## config.mk

```make
export PLATFORM = asap7
export DESIGN_NAME = alu_shift_seq_flat
export DESIGN_NICKNAME = d
export VERILOG_FILES = /design/src/rtl/alu_pkg.sv /design/src/rtl/alu_shift_seq_if.sv /design/src/rtl/alu.sv /design/src/rtl/alu_shift_seq.sv /design/src/flat_wrapper.sv
export SDC_FILE = /design/constraint.sdc
export NUM_CORES = 1
export LEC_CHECK = 0
export ABC_CLOCK_PERIOD_IN_PS = 440
export BUFFER_PORTS_ARGS = -buffer_cell BUFx2_ASAP7_75t_R
export CAP_MARGIN = 10
export CORE_MARGIN = 3
export CORE_UTILIZATION = 29
export CORNER = WC
export CTS_CLUSTER_DIAMETER = 20
export DETAILED_ROUTE_END_ITERATION = 8
export GPL_ROUTABILITY_DRIVEN = 0
export GPL_TIMING_DRIVEN = 0
export PLACE_DENSITY = 0.59
export SLEW_MARGIN = 20
export SYNTH_ARGS = -nofsm -noshare
export SYNTH_HDL_FRONTEND = slang
export SYNTH_SLANG_ARGS = --single-unit
```

## constraint.sdc

```tcl
# times in ps, capacitances in fF
create_clock -name clk -period 440 [get_ports clk]
set_input_delay 0 -clock clk [delete_from_list [all_inputs] [get_ports clk]]
set_output_delay 0 -clock clk [all_outputs]
set_load 3 [all_outputs]
```

## src/rtl/alu_pkg.sv

```systemverilog
// Shared ALU op codes, shift-sequencer states and count helper; no logic of its own.
// SHIFT_COUNT_MASK_EN selects a 5-bit effective shift count instead of the full 8 bits.
package alu_pkg;

    localparam int DATA_W = 16;
    localparam int CNT_W  = 8;

    typedef enum logic [2:0] {
        ALUOP_ADD,
        ALUOP_SUB,
        ALUOP_AND,
        ALUOP_OR,
        ALUOP_XOR,
        ALUOP_SHIFT_LEFT,
        ALUOP_SHIFT_RIGHT,
        ALUOP_PASS
    } alu_op_e;

    typedef enum logic [1:0] {
        IDLE,
        SHIFT,
        DONE
    } seq_state_e;

    function automatic logic [CNT_W-1:0] eff_count(input logic [CNT_W-1:0] count);
`ifdef SHIFT_COUNT_MASK_EN
        return {3'b000, count[4:0]};
`else
        return count;
`endif
    endfunction

endpackage

```

## src/rtl/alu_shift_seq_if.sv

```systemverilog
// Request/result bundle of the shift sequencer: start/dir/operand/count in, busy/done/result/carry out.
// No backpressure: start is only taken while busy is low, done is a single-cycle pulse.
interface alu_shift_seq_if;
    import alu_pkg::*;

    logic              start;
    logic              dir;
    logic [DATA_W-1:0] operand;
    logic [CNT_W-1:0]  count;
    logic              busy;
    logic              done;
    logic [DATA_W-1:0] result;
    logic              carry;

    modport master (
        output start, dir, operand, count,
        input  busy, done, result, carry
    );

    modport slave (
        input  start, dir, operand, count,
        output busy, done, result, carry
    );

endinterface

```

## src/rtl/alu.sv

```systemverilog
// Combinational 16-bit ALU; zero latency, no flow control.
// Shifts move one bit per operation, B[0] is the bit shifted in and co is the bit shifted out.
module alu
    import alu_pkg::*;
(
    input  alu_op_e           op,
    input  logic [DATA_W-1:0] a,
    input  logic [DATA_W-1:0] b,
    output logic [DATA_W-1:0] r,
    output logic              co
);

    always_comb begin
        r  = '0;
        co = 1'b0;
        case (op)
            ALUOP_ADD:         {co, r} = {1'b0, a} + {1'b0, b};
            ALUOP_SUB:         {co, r} = {1'b0, a} - {1'b0, b};
            ALUOP_AND:         r = a & b;
            ALUOP_OR:          r = a | b;
            ALUOP_XOR:         r = a ^ b;
            ALUOP_SHIFT_LEFT: begin
                r  = {a[DATA_W-2:0], b[0]};
                co = a[DATA_W-1];
            end
            ALUOP_SHIFT_RIGHT: begin
                r  = {b[0], a[DATA_W-1:1]};
                co = a[0];
            end
            ALUOP_PASS:        r = a;
            default: begin
                r  = '0;
                co = 1'b0;
            end
        endcase
    end

endmodule

```

## src/rtl/alu_shift_seq.sv

```systemverilog
// Multi-bit logical shifter driving the single-bit ALU shift once per clock; done follows N+1 edges after start (N=0: 1 edge).
// start is accepted only while idle (busy low), never queued; SHIFT_COUNT_MASK_EN masks the count to 5 bits.
module alu_shift_seq
    import alu_pkg::*;
(
    input  logic            clk,
    input  logic            reset,
    alu_shift_seq_if.slave  bus
);

    seq_state_e        state_q, state_d;
    logic [DATA_W-1:0] work_q, work_d;
    logic [CNT_W-1:0]  cnt_q, cnt_d;
    logic              dir_q, dir_d;
    logic              sh_carry_q, sh_carry_d;
    logic              done_q, done_d;
    logic [DATA_W-1:0] result_q, result_d;
    logic              carry_q, carry_d;

    alu_op_e           alu_op;
    logic [DATA_W-1:0] alu_r;
    logic              alu_co;
    logic [CNT_W-1:0]  start_cnt;

    assign alu_op    = dir_q ? ALUOP_SHIFT_RIGHT : ALUOP_SHIFT_LEFT;
    assign start_cnt = eff_count(bus.count);

    // Zero shift-in keeps both directions logical.
    alu u_alu (
        .op (alu_op),
        .a  (work_q),
        .b  ({DATA_W{1'b0}}),
        .r  (alu_r),
        .co (alu_co)
    );

    always_comb begin
        state_d    = state_q;
        work_d     = work_q;
        cnt_d      = cnt_q;
        dir_d      = dir_q;
        sh_carry_d = sh_carry_q;
        done_d     = 1'b0;
        result_d   = result_q;
        carry_d    = carry_q;
        case (state_q)
            IDLE: begin
                if (bus.start) begin
                    work_d     = bus.operand;
                    cnt_d      = start_cnt;
                    dir_d      = bus.dir;
                    sh_carry_d = 1'b0;
                    state_d    = (start_cnt != '0) ? SHIFT : DONE;
                end
            end
            SHIFT: begin
                // cnt is at least 1 here, so the decrement cannot wrap.
                work_d     = alu_r;
                sh_carry_d = alu_co;
                cnt_d      = cnt_q - 1'b1;
                if (cnt_q == 8'd1) begin
                    state_d = DONE;
                end
            end
            DONE: begin
                done_d   = 1'b1;
                result_d = work_q;
                carry_d  = sh_carry_q;
                state_d  = IDLE;
            end
            default: state_d = IDLE;
        endcase
    end

    always_ff @(posedge clk or posedge reset) begin
        if (reset) begin
            state_q    <= IDLE;
            work_q     <= '0;
            cnt_q      <= '0;
            dir_q      <= 1'b0;
            sh_carry_q <= 1'b0;
            done_q     <= 1'b0;
            result_q   <= '0;
            carry_q    <= 1'b0;
        end else begin
            state_q    <= state_d;
            work_q     <= work_d;
            cnt_q      <= cnt_d;
            dir_q      <= dir_d;
            sh_carry_q <= sh_carry_d;
            done_q     <= done_d;
            result_q   <= result_d;
            carry_q    <= carry_d;
        end
    end

    assign bus.busy   = (state_q != IDLE);
    assign bus.done   = done_q;
    assign bus.result = result_q;
    assign bus.carry  = carry_q;

endmodule

```

## src/flat_wrapper.sv

```systemverilog
// flat-port wrapper written by rule: the top's interface ports become plain ports
module alu_shift_seq_flat import alu_pkg::*;
  (clk, reset, bus_start, bus_dir, bus_operand, bus_count, bus_busy, bus_done, bus_result, bus_carry);
  alu_shift_seq_if bus_i ();
  input  logic clk;
  input  logic reset;
  input wire logic [$bits(bus_i.start)-1:0] bus_start;
  input wire logic [$bits(bus_i.dir)-1:0] bus_dir;
  input wire logic [$bits(bus_i.operand)-1:0] bus_operand;
  input wire logic [$bits(bus_i.count)-1:0] bus_count;
  output wire logic [$bits(bus_i.busy)-1:0] bus_busy;
  output wire logic [$bits(bus_i.done)-1:0] bus_done;
  output wire logic [$bits(bus_i.result)-1:0] bus_result;
  output wire logic [$bits(bus_i.carry)-1:0] bus_carry;
  assign bus_i.start = bus_start;
  assign bus_i.dir = bus_dir;
  assign bus_i.operand = bus_operand;
  assign bus_i.count = bus_count;
  assign bus_busy = bus_i.busy;
  assign bus_done = bus_i.done;
  assign bus_result = bus_i.result;
  assign bus_carry = bus_i.carry;
  alu_shift_seq u_core (.clk(clk), .reset(reset), .bus(bus_i));
endmodule
```

==> results of run 1 <==
## how the worst min path moves through the flow
stage	from	to
floorplan	bus_dir	u_core.dir_q
detailed placement	reset	u_core.bus.carry
global placement	bus_dir	u_core.dir_q
CTS	bus_operand[11]	u_core.work_q[11]
global route	bus_operand[1]	u_core.work_q[1]
finish	bus_operand[5]	u_core.work_q[5]
## layout make-up
| type | instances | area [µm²] | share of cell area, % |
|---|---|---|---|
| clock buffers | 8 | 0.962 | 1.91 |
| plain buffers | 23 | 2.13 | 4.22 |
| inverters | 48 | 2.17 | 4.31 |
| flip-flops and latches | 46 | 17.4 | 34.6 |
| well taps | 82 | 2.39 | 4.74 |
| multi-input cells | 149 | 16.4 | 32.6 |
| repair buffers | 90 | 6.91 | 13.7 |
| tie cells | 46 | 2.01 | 3.99 |
## flip-flops by register name (all words and copies together) (netlist names)
name and count:
u_core.bus.carry 1, u_core.bus.done 1, u_core.cnt_q 8, u_core.state_q 2, u_core.sh_carry_q 1, u_core.dir_q 1
u_core.bus.result 16, u_core.work_q 16
## layout by cell type (no fill, tap or decap)
| cell | instances |
|---|---|
| BUFx8 | 1 |
| AOI21x1 | 5 |
| AO32x1 | 2 |
| XOR2x2 | 2 |
| NAND2x1 | 22 |
| AND4x1 | 2 |
| BUFx4 | 5 |
| AND2x4 | 1 |
| AND5x1 | 1 |
| AO21x1 | 4 |
| OR5x1 | 2 |
| OA211x2 | 17 |
| INVx2 | 3 |
| OR3x1 | 18 |
| AND4x2 | 2 |
| BUFx2 | 101 |
| OR2x2 | 1 |
| AO221x1 | 19 |
| AOI221x1 | 1 |
| OA21x2 | 19 |
| BUFx10 | 1 |
| TIEHIx1 | 46 |
| NOR2x1 | 5 |
| INVx3 | 1 |
| INVx1 | 44 |
| AND3x1 | 3 |
| BUFx3 | 6 |
| BUFx12f | 1 |
| AO22x1 | 18 |
| AND2x2 | 2 |
| BUFx6f | 5 |
| BUFx12 | 1 |
| OR4x1 | 3 |
| DFFASRHQNx1 | 46 |
## timing repair
item / CTS / global route
endpoints found under the hold margin: 48 / 1
setup buffers: 0 / 0
hold buffers: 41 / 1
## logic make-up after synthesis
family          Yosys count  synth area share [%]
xor+xnor                  2                 0.840
buf+inv                  71                  11.2
simple gates             62                  14.9
flops                    46                  45.6
other cells               1                 0.115
compound gates           85                  27.3
## worst min-delay path, delay by kind of cell
kind                   cells  cell delay (ps)
AOI/OAI and AO/OA          2               62
buffers and inverters      2               49
## power by group through the flow
stage | combinational [mW] | clock, mW | sequential, mW
6_report | 0.344 | 0.0616 | 0.203
5_1_grt | 0.365 | 0.0658 | 0.205
4_1_cts | 0.347 | 0.0633 | 0.203
3_5_place_dp | 0.339 | 0 | 0.206
3_3_place_gp | 0.334 | 0 | 0.206
2_1_floorplan | 0.276 | 0 | 0.202
## per-stage QoR
step | cell area [µm²] | cells | power (mW) | setup WS, ps | utilization, %
after floorplan | 40.2 | 312 | 0.477 | 98.6 | -
after global placement | 45.9 | 440 | 0.540 | 71.6 | 36.2
after detailed placement | 46.4 | 442 | 0.545 | 63.8 | 36.6
after CTS | 50.4 | 491 | 0.613 | 31.9 | 39.8
after global routing | 50.5 | 492 | 0.636 | 20.9 | 39.8
final | 50.5 | 492 | 0.608 | 34.8 | 39.8
## Yosys cell counts, drive strengths merged
cell,instances,area share (%)
AO22,18,6.2
BUF,23,5.6
OR4,3,0.80
INV,48,5.6
AND2,3,0.84
AND5,1,0.31
AOI221,1,0.53
AO221,19,7.3
OA211,17,5.2
AOI21,5,1.5
OR2,1,0.23
OA21,19,5.1
OR3,18,4.1
NAND2,22,5.0
AND3,3,0.69
TIEHI,1,0.11
DFFASRHQN,46,46
AO21,4,0.92
AO32,2,0.61
NOR2,5,1.1
XOR2,2,0.84
AND4,4,1.1
OR5,2,0.61
## routing by layer
layer / vias up / track usage [%] / routed length (µm)
M3: 161 / 7.59 / 454
M1: 1174 / - / -
M2: 1725 / 8.88 / 409
M6: 0 / 0 / 0
M4: 35 / 1.72 / 92
M5: 0 / 1.03 / 40
M7: - / 0 / 0
==> results.md, run 1 <==
- P per Cell Area: 12100 nW/µm²
- Crit path DAT: 405 ps
- FF-to-FF path depth: 5
- DRT Pass-1 Iters: 4
- WS Path Type: reg -> out
- CP Launch Point: u_core.state_q[1]
- Worst-path clk slew: 38 ps
- Switching share of power: 38.3%
- CP endpoint: bus_busy
- Hold_ws: 1.95 ps
- Seq cells post-synth: 46
- Logic gate share of total power: 56.6%
- Initial core utilization: 30.1%
- Power share of the sequential group: 33.3%
- Flop-to-flop setup slack: 60 ps
- Drt first-iter violations: 57
- Crit-path max cell delay: 130 ps
- RSZ-0062 raised after global routing: false
- Critical path capture point type: output pin
- Num CTS Buffers: 5
- Post-synthesis sequential area ratio: 45.6%
- H-tree Lvls: 2
- Mean Syn Cell Area: 0.143 µm²
- Final slew viol count: 0
- Post-Route WL: 996 µm
- Clk pwr share: 10.1%
- Largest net degree at the start of global routing: 24
- Mapped Area: 38.2 µm²
- Worst Hold Path Cells: 4
- WP data required: 440 ps
- Synth Warn #: 1
- WL/cell: 2.02 µm
- Crit path max-delay cell type: DFFASRHQNx1
- Critical path cell sequence: BUFx2 > BUFx2 > NAND2x1 > BUFx2
- Maximum clock insertion buffer count: 2
- Final Hold Viols: 0
- Die area: 305 µm²
- Die height: 17.5 µm
- # port buffers: 46
- DP HPWL: 758 µm
- Setup violations, final: 0
- Clk sinks: 46
- Setup TNS: 0 ps
- Status: complete, no violations
- Site row count: 41
- Worst hold path class: in -> reg
- Worst-Margin Slew: 95.7 ps
- Crit-path max FO: 10
- CP most frequent cell: BUFx2
- DIE WIDTH: 17.5 µm
- Clock Skew: 4.27 ps
- Post-synthesis instance total: 267
- Final period util: 92.1%
- Fillers: 654
- RR Endpoint: u_core.bus.result[14]
- DR vias/cell: 6.29
- Type of origin of the critical path: flip-flop
- DRC viols: 0
- Final Critical Period: 405 ps
- Vias: 3095
- Psw: 0.233 mW
- IO Count: 47
- Delay-heaviest family, CP: buffers and inverters
- Core area: 127 µm²
- Ratio of cells with drive above 1 in the final layout: 41.2%
- Total grt overflow: 0
- Tot GR Track Use: 3.95%
- Clock root cell: BUFx4
- # diodes: 0
- Synth-to-layout area growth: 32.1%
- Vias in the first global route: 2955
- CTS resizes: 0
- Post-route ant nets: 0
- First-pass GRT wire length: 1.55 mm
- Max Cap Viol: 0
- P_leak: 437 nW
- WP depth: 4
- Clk Latency, worst-skew pair: 82 ps
- Rel. slew slack: 70.1%
- VDD IR max: 0.00271 V
- Critical path buffers and inverters: 3
- Pint: 0.375 mW
- Final #Nets: 437
- TritonCTS clock tree: done
- Synth unique cells: 28
- Reg-to-reg startpoint: u_core.state_q[1]
- Fmax: 2.47 GHz
No activity file was read; power rests on OpenSTA's default activity.
==> inputs of run 2 (changes only) <==
==> constraint.sdc (replaced) <==
# times in ps, capacitances in fF
create_clock -name clk -period 440 [get_ports clk]
set_input_delay 44 -clock clk [delete_from_list [all_inputs] [get_ports clk]]
set_output_delay 44 -clock clk [all_outputs]
set_load 3 [all_outputs]
==> run 2 against run 1 <==
  * Sequential power is essentially flat
  * Combinational power shrank 2%
  * Clock power is essentially flat
  * Die area is the same
  * Clock skew grew 0.097 ps
  * Worst hold slack gained 11 ps
  * First-iteration DRC count shrank 3.5%
  * Largest cell class unchanged
  * Critical endpoint unchanged
  * Final cell count shrank 7.3%
  * Non-clock buffer count shrank 36
==> results.md, run 2 (synthesis gave the netlist of run 1 again) <==
- Wire length on M2: 392 µm
- DRC viols: 0
- DIE WIDTH: 17.5 µm
- Delay-heaviest family, CP: buffers and inverters
- M3 WL post-DR: 430 µm
- Fmax: 2.44 GHz
- Final Critical Period: 410 ps
- Max Cap Viol: 0
- P per Cell Area: 12600 nW/µm²
- Psw: 0.231 mW
- Ratio of cells with drive above 1 in the final layout: 35.6%
- Final slew viol count: 0
- Final core utilization: 37.7%
- Pint: 0.370 mW
- Global Route M3 Usage: 7.07%
- Critical path capture point type: output pin
- Final period util: 93.3%
- TritonCTS clock tree: done
- CTS resizes: 0
- Post-route ant nets: 0
- # diodes: 0
- Flop-to-flop setup slack: 50 ps
- Crit path max-delay cell type: DFFASRHQNx1
- FF-to-FF path depth: 6
- Clock Skew: 4.37 ps
- Die area: 305 µm²
- DRT Pass-1 Iters: 3
- Final Hold Viols: 0
- Clock root cell: BUFx4
- Clk Latency, worst-skew pair: 82 ps
- # port buffers: 46
- Status: complete, no violations
- M4 WL post-DR: 105 µm
- Commonest non-fill, non-tap cells in the layout: BUFx2 (65), DFFASRHQNx1 (46), TIEHIx1 (46)
- CP Launch Point: u_core.state_q[1]
- P_leak: 402 nW
- Grt peak-use layer: M2
- Grt M4 use: 1.93%
- Logic gate share of total power: 56.2%
- Crit-path max cell delay: 102 ps
- Type of origin of the critical path: flip-flop
- Tot GR Track Use: 3.87%
- Commonest non-fill, non-tap cell in the layout: BUFx2
- Largest net degree at the start of global routing: 24
- Hold_ws: 13.2 ps
- Critical path cell sequence: BUFx2 > BUFx2 > NAND2x1 > BUFx2
- Finished Cell Area: 47.8 µm²
- IO Count: 47
- Post-Route WL: 981 µm
- DP HPWL: 758 µm
- Rel. slew slack: 66.3%
- Site row count: 41
- RSZ-0062 raised after global routing: false
- Maximum clock insertion buffer count: 2
- Reg-to-reg startpoint: u_core.state_q[1]
- Worst-Margin Slew: 108 ps
- WS Path Type: reg -> out
- Setup violations, final: 0
- Num CTS Buffers: 5
- Core area: 127 µm²
- Power share of the sequential group: 33.5%
- Crit path DAT: 366 ps
- Total grt overflow: 0
- GRT M2 Usage: 8.63%
- H-tree Lvls: 2
- Vias: 2943
- Drt first-iter violations: 55
- Die height: 17.5 µm
- Crit-path max FO: 10
- Clk sinks: 46
- Setup TNS: 0 ps
- Final Power: 0.601 mW
- VDD IR max: 0.00271 V
- Final #Nets: 401
- Initial core utilization: 30.1%
- Worst-path clk slew: 39 ps
- First-pass GRT wire length: 1.50 mm
- DP Area: 46.4 µm²
- Vias in the first global route: 2789
- DR vias/cell: 6.45
- Switching share of power: 38.4%
- CP most frequent cell: BUFx2
- CP endpoint: bus_busy
- WP depth: 4
- RR Endpoint: u_core.bus.result[14]
- Clk pwr share: 10.3%
- Worst hold path class: in -> reg
- Critical path buffers and inverters: 3
- WP data required: 396 ps
- Synth-to-layout area growth: 25.2%
- WL/cell: 2.15 µm
-- run 2: repair_timing --
action | 4_1_cts | 5_1_grt
hold buffers | 4 | 2
hold endpoints to repair | 10 | 2
setup buffers | 1 | 0
endpoints found under the setup margin | 1 | 1
-- run 2: worst min-delay path by stage --
stage               startpoint                 to  slack, ps  depth (start not counted)
3_5_place_dp             reset   u_core.bus.carry         59                          2
2_1_floorplan          bus_dir       u_core.dir_q         59                          1
5_1_grt        bus_operand[15]  u_core.work_q[15]         13                          4
3_3_place_gp           bus_dir       u_core.dir_q         86                          2
6_report       bus_operand[15]  u_core.work_q[15]         13                          4
4_1_cts           bus_count[3]    u_core.cnt_q[3]          1                          2
-- run 2: worst min-delay path, cell delays in order --
cell and delay, ps:
BUFx2 23, INVx1 9, OA211x2 36, AOI21x1 11
-- run 2: metrics by stage --
stage / setup slack (ps) / instances
after floorplan: 98.6 / 312
after global placement: 71.6 / 440
final: 29.6 / 456
after detailed placement: 63.8 / 442
after global routing: 14.0 / 456
after CTS: 1.13 / 455
-- run 2: area by class of cell --
cell class	count	area (µm²)
sequential	46	17.4
clock buffer	8	0.962
tap	82	2.39
fill	640	78.9
multi-input combinational	149	16.4
timing repair buffer	55	4.36
inverter	48	2.17
buffer	22	2.06
tie	46	2.01
-- run 2: power by group through the flow --
| stage | Clock, mW | Sequential [mW] | Combinational [mW] |
|---|---|---|---|
| after floorplan | 0 | 0.202 | 0.276 |
| after global placement | 0 | 0.206 | 0.334 |
| after detailed placement | 0 | 0.206 | 0.339 |
| after CTS | 0.0633 | 0.202 | 0.342 |
| after global routing | 0.0658 | 0.204 | 0.359 |
| final | 0.0617 | 0.202 | 0.338 |
-- run 2: routing by layer --
metal / vias up / part of all wire [%]
M6: 0 / 0
M4: 31 / 11
M1: 1102 / -
M2: 1650 / 40
M3: 160 / 44
M5: 0 / 5.3
M7: - / 0
==> inputs of run 3 (changes only) <==
--- a/config.mk
+++ b/config.mk
@@ -8,6 +8,8 @@
 export ABC_CLOCK_PERIOD_IN_PS = 440
 export BUFFER_PORTS_ARGS = -buffer_cell BUFx2_ASAP7_75t_R
 export CAP_MARGIN = 10
+export CELL_PAD_IN_SITES_DETAIL_PLACEMENT = 0
+export CELL_PAD_IN_SITES_GLOBAL_PLACEMENT = 1
 export CORE_MARGIN = 3
 export CORE_UTILIZATION = 29
 export CORNER = WC
@@ -15,7 +17,7 @@
 export DETAILED_ROUTE_END_ITERATION = 8
 export GPL_ROUTABILITY_DRIVEN = 0
 export GPL_TIMING_DRIVEN = 0
-export PLACE_DENSITY = 0.59
+export PLACE_DENSITY = 0.68
 export SLEW_MARGIN = 20
 export SYNTH_ARGS = -nofsm -noshare
 export SYNTH_HDL_FRONTEND = slang
==> constraint.sdc (replaced) <==
# times in ps, capacitances in fF
create_clock -name clk -period 440 [get_ports clk]
set_input_delay 88 -clock clk [delete_from_list [all_inputs] [get_ports clk]]
set_output_delay 88 -clock clk [all_outputs]
set_load 3 [all_outputs]
==> run 3 against run 2 <==
  * Critical path depth down 1
  * Non-clock buffer count fell by 8
  * Via count is 0.88% lower
  * Worst hold slack improved by 2.1 ps
  * Die area unchanged
  * Global-route usage down 0.053 points
  * Maximum frequency shrank 1.5%
  * Final cell count down 1.8%
==> results.md, run 3 (synthesis gave the netlist of run 1 again) <==
- Worst-path clk slew: 39 ps
- P per Cell Area: 12700 nW/µm²
- Vias: 2917
- DRC viols: 0
- DR vias/cell: 6.51
- DRT Pass-1 Iters: 4
- Final Hold Viols: 0
- Pint: 0.368 mW
- Critical path capture point type: output pin
- Crit path DAT: 329 ps
- Crit-path max cell delay: 99 ps
- Final Critical Period: 417 ps
- Reg-to-reg startpoint: u_core.state_q[0]
- Flop-to-flop setup slack: 56 ps
- Final slew viol count: 0
- Worst-Margin Slew: 111 ps
- CTS resizes: 0
- WS Path Type: reg -> out
- # port buffers: 46
- DP HPWL: 758 µm
- Die height: 17.5 µm
- Setup TNS: 0 ps
- First-pass GRT wire length: 1.46 mm
- Hold_buf cts: 0
- CP most frequent cell: BUFx2
- Crit-path max FO: 19
- Post-Route WL: 982 µm
- CP Launch Point: u_core.state_q[1]
- Commonest non-fill, non-tap cell in the layout: BUFx2
- Drt first-iter violations: 75
- Critical path buffers and inverters: 2
- Type of origin of the critical path: flip-flop
- VDD IR max: 0.00245 V
- RR Endpoint: u_core.bus.result[7]
- Clk sinks: 46
- CP endpoint: bus_busy
- Status: complete, no violations
- IO Count: 47
- Num CTS Buffers: 5
- Initial core utilization: 30.1%
- TritonCTS clock tree: done
- Maximum clock insertion buffer count: 2
- Register area: 17.4 µm²
- Ratio of cells with drive above 1 in the final layout: 34.2%
- Tot GR Track Use: 3.82%
- Crit path max-delay cell type: DFFASRHQNx1
- RSZ-0062 raised after global routing: false
- Fillers: 636
- Delay-heaviest family, CP: buffers and inverters
- Post-route ant nets: 0
- DP Area: 46.5 µm²
- Critical path cell sequence: BUFx2 > NAND2x1 > BUFx2
- Psw: 0.230 mW
- WP data required: 352 ps
- Switching share of power: 38.4%
- Finished Cell Area: 47.3 µm²
- Final #Nets: 393
- # diodes: 0
- Die area: 305 µm²
- Setup violations, final: 0
- Total grt overflow: 0
- Clock Skew: 5.42 ps
- Multi-input logic area: 16.4 µm²
- DIE WIDTH: 17.5 µm
- Commonest non-fill, non-tap cells in the layout: BUFx2 (57), DFFASRHQNx1 (46), TIEHIx1 (46)
- FF-to-FF path depth: 6
- Clk pwr share: 10.3%
- P_leak: 395 nW
- WP depth: 3
- Logic gate share of total power: 55.9%
- WL/cell: 2.19 µm
- Clock root cell: BUFx4
- Final period util: 94.7%
- Fmax: 2.40 GHz
- Postcts setup bufs: 1
- H-tree Lvls: 2
- Synth-to-layout area growth: 23.8%
- Core area: 127 µm²
- Largest net degree at the start of global routing: 28
- Worst hold path class: in -> async
- Site row count: 41
- Rel. slew slack: 65.2%
- Vias in the first global route: 2675
- Power share of the sequential group: 33.7%
- Clk Latency, worst-skew pair: 82 ps
- Max Cap Viol: 0
## run 3: changes by cell type in the layout (fill, tap and decap cells not counted), sizes merged
| cell | change |
|---|---|
| BUF | -8 |
## run 3: worst min-delay path by stage
| stage | start | cells after the start | end |
|---|---|---|---|
| finish | reset | 2 | u_core.work_q[5] |
| global route | reset | 2 | u_core.work_q[5] |
| CTS | reset | 2 | u_core.bus.result[2] |
| detailed placement | u_core.bus.result[3] | 2 | u_core.bus.result[3] |
| global placement | u_core.work_q[0] | 1 | u_core.work_q[0] |
| floorplan | u_core.work_q[15] | 1 | u_core.work_q[15] |
## run 3: power groups by stage
| stage | Sequential [mW] | Clock (mW) | Combinational [mW] |
|---|---|---|---|
| 6_report | 0.202 | 0.0617 | 0.335 |
| 5_1_grt | 0.205 | 0.0656 | 0.354 |
| 4_1_cts | 0.202 | 0.0630 | 0.338 |
| 3_5_place_dp | 0.206 | 0 | 0.339 |
| 3_3_place_gp | 0.206 | 0 | 0.335 |
| 2_1_floorplan | 0.202 | 0 | 0.276 |
## run 3: per-stage QoR
stage / cells / setup WS [ps] / utilization [%] / power (mW) / hold slack [ps]
final: 448 / 23.2 / 37.3 / 0.598 / 15.3
after global routing: 448 / 4.29 / 37.3 / 0.625 / 11.9
after CTS: 448 / 22.7 / 37.3 / 0.604 / 14.8
after detailed placement: 442 / 41.7 / 36.7 / 0.545 / 106
after global placement: 440 / 44.0 / 36.2 / 0.540 / 104
after floorplan: 312 / 92.7 / - / 0.477 / 96.0
## run 3: worst register-to-register path, stage by stage (launching register included)
cell         delay [ps]
DFFASRHQNx1          98
BUFx6f               51
INVx2                25
BUFx2                53
BUFx2                64
OR3x1                36
OA21x2               31
## run 3: metal layers
metal	GRT usage [%]	vias to the layer above	routed length [µm]
M5	1.56	0	60
M4	1.84	35	91
M1	-	1086	-
M7	0	-	0
M6	0	0	0
M3	6.91	158	427
M2	8.46	1638	403
## run 3: final cells by class
class	count	share of cell area, %
Buffer	20	4.04
Clock buffer	8	2.04
Inverter	48	4.59
Multi-Input combinational cell	149	34.8
Sequential cell	46	36.9
Tap cell	82	5.06
Tie cell	46	4.26
Timing Repair Buffer	49	8.36
